--- config.mk ---
export PLATFORM = ihp-sg13g2
export DESIGN_NAME = write_phase_flat
export DESIGN_NICKNAME = d
export VERILOG_FILES = /design/src/rtl/write_phase_if.sv /design/src/rtl/write_phase.sv /design/src/flat_wrapper.sv
export SDC_FILE = /design/constraint.sdc
export NUM_CORES = 2
export LEC_CHECK = 0
export ABC_AREA = 0
export BUFFER_PORTS_ARGS = -buffer_cell sg13g2_buf_2
export CAP_MARGIN = 20
export CELL_PAD_IN_SITES_DETAIL_PLACEMENT = 1
export CELL_PAD_IN_SITES_GLOBAL_PLACEMENT = 1
export CORE_ASPECT_RATIO = 0.5
export CORE_UTILIZATION = 39
export CTS_CLUSTER_SIZE = 5
export DETAILED_ROUTE_END_ITERATION = 16
export PLACE_DENSITY_LB_ADDON = 0.1
export SLEW_MARGIN = 25
export SYNTH_ARGS = -nofsm -noshare
export SYNTH_HDL_FRONTEND = slang
export SYNTH_SLANG_ARGS = --single-unit
--- constraint.sdc ---
create_clock -name clk -period 2.15 [get_ports clk]
set_clock_uncertainty 0.05 [all_clocks]
set_input_delay 0 -clock clk [delete_from_list [all_inputs] [get_ports clk]]
set_output_delay 0 -clock clk [all_outputs]
set_load 0.02 [all_outputs]
--- src/rtl/write_phase_if.sv ---
// write_phase_if: writeback-stage bundle between execute and register file.
// Carries the write requests, load return data, read ports and status outputs.
interface write_phase_if;
  logic        in_valid;
  logic        in_is_load;
  logic        in_we;
  logic [4:0]  in_dst;
  logic [1:0]  in_bmd;
  logic [63:0] in_d;
  logic [2:0]  in_ld_offset;
  logic        in_efl_we;
  logic [63:0] in_efl;
  logic [63:0] ld_data;
  logic [4:0]  rd_idx_a;
  logic [4:0]  rd_idx_b;
  logic [63:0] rd_data_a;
  logic [63:0] rd_data_b;
  logic [63:0] efl;
  logic [16:0] busy;
  logic [63:0] retired;

  modport master (
    output in_valid, in_is_load, in_we, in_dst, in_bmd, in_d,
    output in_ld_offset, in_efl_we, in_efl, ld_data,
    output rd_idx_a, rd_idx_b,
    input  rd_data_a, rd_data_b, efl, busy, retired
  );

  modport slave (
    input  in_valid, in_is_load, in_we, in_dst, in_bmd, in_d,
    input  in_ld_offset, in_efl_we, in_efl, ld_data,
    input  rd_idx_a, rd_idx_b,
    output rd_data_a, rd_data_b, efl, busy, retired
  );
endinterface

--- src/rtl/write_phase.sv ---
// write_phase: writeback stage arbitrating EFL, ALU and load writes.
// Optional WB_BYPASS_EN: reads and efl forward the value written at the coming edge.
module write_phase #(
  parameter int LOAD_LATENCY = 1,
  parameter int REG_N        = 17
) (
  input logic        clk,
  input logic        rstn,
  write_phase_if.slave bus
);
  localparam int EFL_IDX = 16;

  typedef struct packed {
    logic       vld;
    logic [4:0] dst;
    logic [1:0] bmd;
    logic [2:0] off;
  } ld_t;

  logic [63:0] regs_q [REG_N];
  logic [63:0] regs_d [REG_N];
  ld_t         pipe_q [LOAD_LATENCY];
  logic [63:0] ret_q;
  logic [REG_N-1:0] busy_w;

  ld_t         ld_end;
  logic        alu_wr;
  logic        ld_wr;
  logic        efl_wr;
  logic        ld_issue;
  logic [63:0] ld_sh;
  logic        rd_ok_a;
  logic        rd_ok_b;

  function automatic logic [63:0] wmerge(
    input logic [63:0] old,
    input logic [63:0] v,
    input logic [1:0]  bmd
  );
    unique case (bmd)
      2'b00:   wmerge = {old[63:8], v[7:0]};
      2'b01:   wmerge = {32'd0, v[31:0]};
      default: wmerge = v;
    endcase
  endfunction

  assign ld_end   = pipe_q[LOAD_LATENCY-1];
  assign ld_issue = bus.in_valid & bus.in_is_load;
  assign efl_wr   = bus.in_valid & bus.in_efl_we;
  assign alu_wr   = bus.in_valid & bus.in_we & ~bus.in_is_load
                  & (int'(bus.in_dst) < REG_N);
  assign ld_wr    = ld_end.vld & (int'(ld_end.dst) < REG_N);
  assign ld_sh    = bus.ld_data >> {ld_end.off, 3'b000};

  // Next register file: load first, ALU overrides, EFL write overrides all.
  always_comb begin
    regs_d = regs_q;
    if (ld_wr)
      regs_d[ld_end.dst] = wmerge(regs_q[ld_end.dst], ld_sh, ld_end.bmd);
    if (alu_wr)
      regs_d[bus.in_dst] = wmerge(regs_q[bus.in_dst], bus.in_d, bus.in_bmd);
    if (efl_wr)
      regs_d[EFL_IDX] = bus.in_efl;
  end

  // Register file, load tracking pipeline and retire counter.
  always_ff @(posedge clk or negedge rstn) begin
    if (!rstn) begin
      for (int i = 0; i < REG_N; i++)
        regs_q[i] <= '0;
      for (int i = 0; i < LOAD_LATENCY; i++)
        pipe_q[i] <= '0;
      ret_q <= '0;
    end else begin
      regs_q <= regs_d;
      pipe_q[0] <= '{vld: ld_issue, dst: bus.in_dst,
                     bmd: bus.in_bmd, off: bus.in_ld_offset};
      for (int i = 1; i < LOAD_LATENCY; i++)
        pipe_q[i] <= pipe_q[i-1];
      ret_q <= ret_q + 64'(bus.in_valid);
    end
  end

  // A register is busy while any in-flight load still targets it.
  always_comb begin
    busy_w = '0;
    for (int i = 0; i < LOAD_LATENCY; i++)
      if (pipe_q[i].vld && (int'(pipe_q[i].dst) < REG_N))
        busy_w[pipe_q[i].dst] = 1'b1;
  end

  assign rd_ok_a = int'(bus.rd_idx_a) < REG_N;
  assign rd_ok_b = int'(bus.rd_idx_b) < REG_N;

`ifdef WB_BYPASS_EN
  assign bus.rd_data_a = rd_ok_a ? regs_d[bus.rd_idx_a] : '0;
  assign bus.rd_data_b = rd_ok_b ? regs_d[bus.rd_idx_b] : '0;
  assign bus.efl       = regs_d[EFL_IDX];
`else
  assign bus.rd_data_a = rd_ok_a ? regs_q[bus.rd_idx_a] : '0;
  assign bus.rd_data_b = rd_ok_b ? regs_q[bus.rd_idx_b] : '0;
  assign bus.efl       = regs_q[EFL_IDX];
`endif

  assign bus.busy    = busy_w;
  assign bus.retired = ret_q;
endmodule
--- src/flat_wrapper.sv ---
// flat-port wrapper written by rule: the top's interface ports become plain ports
module write_phase_flat 
#(
  parameter int LOAD_LATENCY = 1,
  parameter int REG_N        = 17
)
  (clk, rstn, bus_in_valid, bus_in_is_load, bus_in_we, bus_in_dst, bus_in_bmd, bus_in_d, bus_in_ld_offset, bus_in_efl_we, bus_in_efl, bus_ld_data, bus_rd_idx_a, bus_rd_idx_b, bus_rd_data_a, bus_rd_data_b, bus_efl, bus_busy, bus_retired);
  write_phase_if bus_i ();
  input logic clk;
  input logic rstn;
  input wire logic [$bits(bus_i.in_valid)-1:0] bus_in_valid;
  input wire logic [$bits(bus_i.in_is_load)-1:0] bus_in_is_load;
  input wire logic [$bits(bus_i.in_we)-1:0] bus_in_we;
  input wire logic [$bits(bus_i.in_dst)-1:0] bus_in_dst;
  input wire logic [$bits(bus_i.in_bmd)-1:0] bus_in_bmd;
  input wire logic [$bits(bus_i.in_d)-1:0] bus_in_d;
  input wire logic [$bits(bus_i.in_ld_offset)-1:0] bus_in_ld_offset;
  input wire logic [$bits(bus_i.in_efl_we)-1:0] bus_in_efl_we;
  input wire logic [$bits(bus_i.in_efl)-1:0] bus_in_efl;
  input wire logic [$bits(bus_i.ld_data)-1:0] bus_ld_data;
  input wire logic [$bits(bus_i.rd_idx_a)-1:0] bus_rd_idx_a;
  input wire logic [$bits(bus_i.rd_idx_b)-1:0] bus_rd_idx_b;
  output wire logic [$bits(bus_i.rd_data_a)-1:0] bus_rd_data_a;
  output wire logic [$bits(bus_i.rd_data_b)-1:0] bus_rd_data_b;
  output wire logic [$bits(bus_i.efl)-1:0] bus_efl;
  output wire logic [$bits(bus_i.busy)-1:0] bus_busy;
  output wire logic [$bits(bus_i.retired)-1:0] bus_retired;
  assign bus_i.in_valid = bus_in_valid;
  assign bus_i.in_is_load = bus_in_is_load;
  assign bus_i.in_we = bus_in_we;
  assign bus_i.in_dst = bus_in_dst;
  assign bus_i.in_bmd = bus_in_bmd;
  assign bus_i.in_d = bus_in_d;
  assign bus_i.in_ld_offset = bus_in_ld_offset;
  assign bus_i.in_efl_we = bus_in_efl_we;
  assign bus_i.in_efl = bus_in_efl;
  assign bus_i.ld_data = bus_ld_data;
  assign bus_i.rd_idx_a = bus_rd_idx_a;
  assign bus_i.rd_idx_b = bus_rd_idx_b;
  assign bus_rd_data_a = bus_i.rd_data_a;
  assign bus_rd_data_b = bus_i.rd_data_b;
  assign bus_efl = bus_i.efl;
  assign bus_busy = bus_i.busy;
  assign bus_retired = bus_i.retired;
  write_phase #(.LOAD_LATENCY(LOAD_LATENCY), .REG_N(REG_N)) u_core (.clk(clk), .rstn(rstn), .bus(bus_i));
endmodule
=== Word-level counts from Yosys, hierarchy flattened ===
Index checks and enable logic that the tools add are counted.

* Register bits: 1163
* Bits of input ports: 218
* Output and inout bits: 273

* $add $sub $neg: 1
* $lt $le $gt $ge: 12
* Equal/unequal tests: 2
* Shifts and indexed selects: 1
* Mux-type cells: 30
* Bitwise gates (word level): 11
* Reduce and logical (&&, ||, !) cells: 6

{| class="wikitable"
|+ Operators with widths
! cell !! number
|-
| $bwmux 1088 || 2
|-
| $mux 1088 || 2
|-
| $bmux 64 s5 || 4
|-
| $mux 64 || 15
|-
| $demux 64 s5 || 2
|-
| $pmux 64 s2 || 2
|-
| $add 64x1->64 || 1
|-
| $shr 64x6->64 || 1
|-
| $ge 6x6->1 const B || 4
|-
| $not 5->6 || 4
|-
| $lt 5x5->1 const B || 4
|-
| $mux 17 || 1
|-
| $lt 6x1->1 const B || 2
|-
| $and 1x1->1 || 6
|-
| $lt 5x6->1 const B || 1
|-
| $demux 1 s5 || 1
|-
| $ge 5x1->1 const B || 1
|-
| $eq 2x1->1 const B || 2
|-
| $logic_and 1x1->1 || 4
|-
| $logic_not 2->1 || 2
|-
| $mux 1 || 1
|-
| $not 1->1 || 1
|}

=== Longest topological paths before layout ===
* Depth after elaboration: 11
* Gate-level depth with buffers: 14
* Gate-level depth less buffers: 8

=== Least setup slack after synthesis ===
Ideal clock, no wire load.

* Path type: register to register
* Start: register u_core.ret_q[1] (netlist: u_core.bus.retired[1])
* End: register u_core.ret_q[31] (netlist: u_core.bus.retired[31])
* Setup time: 125 ps
* Data arrival time: 1470 ps
* Setup slack: 505 ps
* Cell stages (with the launch flop): 12
* Path buffers: 5
* Clock period less this slack: 1645 ps
* Cell sequence: dfrbpq_1 > buf_8 > and4_1 > buf_2 > and4_1 > buf_4 > and4_1 > buf_8 > nand4_1 > buf_2 > nor3_1 > xor2_1

* Longest elaborated chain between the ends: 1

{| class="wikitable"
|+ RTL lines
! item !! line !! text
|-
| start, declared || write_phase.sv:23 || <nowiki>logic [63:0] ret_q;</nowiki>
|-
| start signal, assigned || write_phase.sv:80 || <nowiki>ret_q <= ret_q + 64'(bus.in_valid);</nowiki>
|-
| $add 64x1->64 || write_phase.sv:80 ||
|}

Every way passes these cells.

=== Worst setup path in the final report ===
* Start: input port bus_in_dst[1]
* End: register u_core.regs_q[286] (netlist name)

* Longest elaborated chain between the ends: 8

{| class="wikitable"
|+ RTL lines
! item !! line !! text
|-
| start, declared || flat_wrapper.sv:14 || <nowiki>input wire logic [$bits(bus_i.in_dst)-1:0] bus_in_dst;</nowiki>
|-
| $not 5->6 (implied by the code) || write_phase.sv:61 || <nowiki>regs_d[bus.in_dst] = wmerge(regs_q[bus.in_dst], bus.in_d, bus.in_bmd);</nowiki>
|-
| $bmux 64 s5 || write_phase.sv:61 ||
|-
| $mux 64 (implied by the code) (2 in series) || write_phase.sv:61 ||
|-
| $pmux 64 s2 || write_phase.sv:40 || <nowiki>unique case (bmd)</nowiki>
|-
| $mux 64 || write_phase.sv:60 || <nowiki>if (alu_wr)</nowiki>
|-
| $bwmux 1088 || write_phase.sv:61 ||
|-
| $mux 1088 * || write_phase.sv:60 ||
|-
| end signal, assigned || write_phase.sv:75 || <nowiki>regs_q <= regs_d;</nowiki>
|-
| end, declared || write_phase.sv:20 || <nowiki>logic [63:0] regs_q [REG_N];</nowiki>
|}

Every way passes the cells marked *; elsewhere a longest branch is shown, timed or not. The select of a mux whose other input is x is not followed.

==> flow_metrics.py <==
metrics = {
    "floorplanning": {
        "die_y_microns": 515.2,
        "rows": 126,
        "top_level_ports": 491,
        "core_sq_um": 457200,
        "dieArea_sq_um": 512800,
        "die_x_microns": 995.4,
        "start_util_pct": 39.34,
        "taps": 0,
    },
    "drt": {
        "drt-total-wl_microns": 766100,
        "drc": 0,
        "num_vias": 96630,
        "vias_per_cell": 8.149,
        "drt_pass1_iterations": 5,
        "final_antenna_net_count": 0,
        "routedWlPerCell_microns": 64.61,
        "drtIter0Drc": 8885,
    },
    "status": {
        "violations": "max-fanout violations, negative setup slack",
        "status": "finished, violations left",
    },
    "power_and_ir_drop": {
        "worst_ir_drop_vdd_uv": 16560,
        "p_leak_uw": 16.45,
        "p_per_area_nw_per_um2": 433.6,
    },
    "job": {
        "cap_violations": 0,
    },
    "setup_path": {
        "cp.arrival_ps": 2520,
        "r2r_cells": 12,
        "critical_path_peak_fanout": 8,
        "critPathMaxStageDelay_ps": 470,
        "worst_r2r_endpoint": "u_core.regs_q[995]$_DFF_PN0_",
        "critPathBufInv": 5,
        "critical_path_class": "in -> reg",
        "ff2ff_setup_slack_ps": 40,
        "crit_path_top_delay_cell": "buf_1",
        "crit_chain": "dlygate4sd3_1 > buf_2 > buf_2 > nor4_2 > buf_1 > a21oi_1 > and4_1 > a22oi_1 > buf_1 > nor2_1 > a21oi_1",
        "cp-start-kind": "input pin",
        "cp.required_ps": 2410,
        "cp-end-kind": "flop",
        "r2r-start": "u_core.ld_end[9]$_DFF_PN0_",
        "crit_family": "buffers and inverters",
    },
    "layout": {
        "drive_above_1_share_pct": 17.68,
        "area_growth_pct": 14.50,
        "finalNonFillerCells": 11860,
        "fin_nets": 12040,
    },
    "synth": {
        "synth_cell_type_count": 36,
        "syn_avg_cell_area_sq_um": 16.79,
        "synth-xor-area-share_pct": 0.5166,
        "synth_area_sq_um": 179900,
        "syn_inst": 10710,
        "synth_compound_area_share_pct": 17.33,
        "muxShareOfSynthArea_pct": 26.68,
        "seq_area_frac_synth_pct": 31.68,
        "synthSimpleGateAreaFrac_pct": 9.118,
        "syn_nets": 10930,
        "ys_ff_latch": 1163,
        "synth_comb_area_leader": "multiplexers",
        "ys_warn_count": 1,
    },
    "placed_design": {
        "pre_cts_ws_ps": -187.8,
        "gp_congestion": 0.5687,
        "dpl.cell_count": 11250,
        "portBuffers": 490,
        "dp_hpwl_microns": 604300,
    },
    "min_path": {
        "holdPathEnd": "u_core.bus.efl[15]$_DFF_PN0_",
        "hold_depth": 4,
        "hp-class": "in -> reg",
        "min_from": "bus_in_efl[15]",
    },
    "sta": {
        "max_slew_margin_pct": 71.13,
        "max_slew.worst_pin.slew_ps": 724.0,
        "holdWs_ps": 184.6,
        "hold_viol_final": 0,
        "timing.fmax_mhz": 441.8,
        "setup_violations": 34,
        "setup_ws_ps": -113.4,
        "period_minus_slack_ps": 2263,
        "fanout_violations": 2,
        "layout_worst_path_cycle_share_pct": 105.3,
        "slew_viol_final": 0,
        "rsz0062_at_grt": "yes",
    },
    "global_routing": {
        "antenna_found_initial": 10,
        "grt_remaining_overflow": 0,
        "grt_pass1_wl_microns": 1011000,
        "grt_use_total_pct": 18.36,
        "grt_max_degree": 9,
        "grt_pass1_vias": 95370,
    },
    "clock_network": {
        "cts_sinks": 1163,
        "cts_buffers": 306,
        "insertion_delay_ps": 450,
        "cts_root_buf": "buf_16",
        "clock_path_buffers": 4,
        "htree_levels": 6,
        "tritoncts": "done",
        "clk_pin_slew_worst_paths_ps": 20,
    },
}
[metal layers]
layer	vias to the layer above	GRT usage, %	routed length, microns
Metal1	42590	-	-
Metal3	4637	34.14	391000
Metal5	-	0.7669	11330
Metal4	295	0.9736	42200
Metal2	49100	37.63	321600
[power by group]
part | internal, uW | switching (uW) | total [uW]
combinational | 9310 | 8580 | 17900
clock | 22200 | 9950 | 32200
sequential | 34800 | 4480 | 39200
total | 66300 | 23000 | 89300
[worst max-delay path by stage]
| stage | startpoint | endpoint | slack (ps) | depth (start not counted) |
|---|---|---|---|---|
| 2_1_floorplan | u_core.bus.retired[1]$_DFF_PN0_ | u_core.bus.retired[31]$_DFF_PN0_ | 500 | 11 |
| 3_3_place_gp | u_core.ld_end[9]$_DFF_PN0_ | u_core.bus.efl[1]$_DFF_PN0_ | -280 | 8 |
| 3_5_place_dp | u_core.ld_end[9]$_DFF_PN0_ | u_core.bus.efl[1]$_DFF_PN0_ | -190 | 8 |
| 4_1_cts | u_core.ld_end[7]$_DFF_PN0_ | bus_busy[6] | 6 | 9 |
| 5_1_grt | u_core.ld_end[8]$_DFF_PN0_ | u_core.regs_q[308]$_DFF_PN0_ | -30 | 11 |
| 6_report | bus_in_dst[1] | u_core.regs_q[286]$_DFF_PN0_ | -110 | 11 |
[sequential cells by signal, indices dropped and copies added, names as in the netlist]
name,count
u_core.regs_q,1024
u_core.bus.efl,64
u_core.ld_end,11
u_core.bus.retired,64
[what timing repair did]
action,CTS,global route
endpoints found under the hold margin,928,0
hold buffers,223,0
setup endpoints to repair,139,395
setup buffers,18,19
resized for setup,28,49
pin swaps,7,18
[through the flow]
step / setup TNS (ps) / area, sq um / total power (uW) / utilization (%)
global route: -44.47 / 205800 / 91310 / 45.02
global placement: -5200 / 186600 / 55970 / 40.80
finish: -1234 / 205900 / 89300 / 45.04
detailed placement: -6409 / 186600 / 56250 / 40.80
CTS: 0 / 205500 / 88250 / 44.94
floorplan: 0 / 179900 / 51000 / -
[cell families (layout without fill, tap and decap cells)]
logic type | Yosys count | count (layout)
and+or+nand+nor | 1886 | 1886
AOI/OAI and AO/OA | 3247 | 3247
xor gates and xnor gates | 64 | 64
DFF | 1163 | 1163
buffers and inverters | 2689 | 3821
other | 0 | 15
muxes | 1662 | 1662
[cell type report]
type	instances	area [sq um]
antenna	15	81.65
timing repair buffer	3267	36120
sequential	1163	56980
clock inverter	1	7.258
fill	29850	251300
multi-input combinational	6859	96570
inverter	224	1241
clock buffer	329	14920
[worst register-to-register path, delay by kind of cell (launching register included)]
family	cells	stage delay, ps
buffers and inverters	6	850
and+or+nand+nor	3	500
AOI/OAI and AO/OA	3	380
DFF	1	230
[Yosys cell counts (all sizes together)]
master,number,area share (%)
a21o,43,0.30
a21oi,904,4.6
a221oi,127,1.0
a22oi,488,2.9
and2,84,0.42
and3,51,0.36
and4,41,0.33
buf,2465,14
dfrbpq,1163,32
inv,224,0.68
mux2,769,7.8
mux4,893,19
nand2,572,2.3
nand2b,88,0.44
nand3,533,2.7
nand3b,10,0.071
nand4,91,0.55
nor2,244,0.99
nor2b,31,0.16
nor3,36,0.21
nor4,14,0.11
o21ai,1685,8.5
or2,88,0.44
or3,2,0.014
or4,1,0.0081
xnor2,45,0.36
xor2,19,0.15
[cell usage in the layout (no fill, tap or decap), types with 7 or more instances in the layout]
master / count
xor2_1: 19
or2_1: 88
dfrbpq_1: 1162
nor3_2: 10
buf_16: 348
a22oi_1: 488
nor4_1: 10
mux2_1: 769
nand2b_1: 88
o21ai_1: 1685
inv_2: 10
nor2b_1: 24
buf_4: 301
antennanp: 15
and4_1: 41
nand4_1: 91
nor3_1: 26
nand3_1: 533
nand2_1: 567
a221oi_1: 127
xnor2_1: 45
buf_1: 1328
a21o_1: 42
and2_1: 82
a21oi_1: 901
nor2b_2: 7
buf_8: 341
nand3b_1: 10
mux4_1: 893
and3_1: 51
inv_1: 214
buf_2: 1055
nor2_1: 239
dlygate4sd3_1: 223
Note: power is estimated with default switching activity, not from simulation.
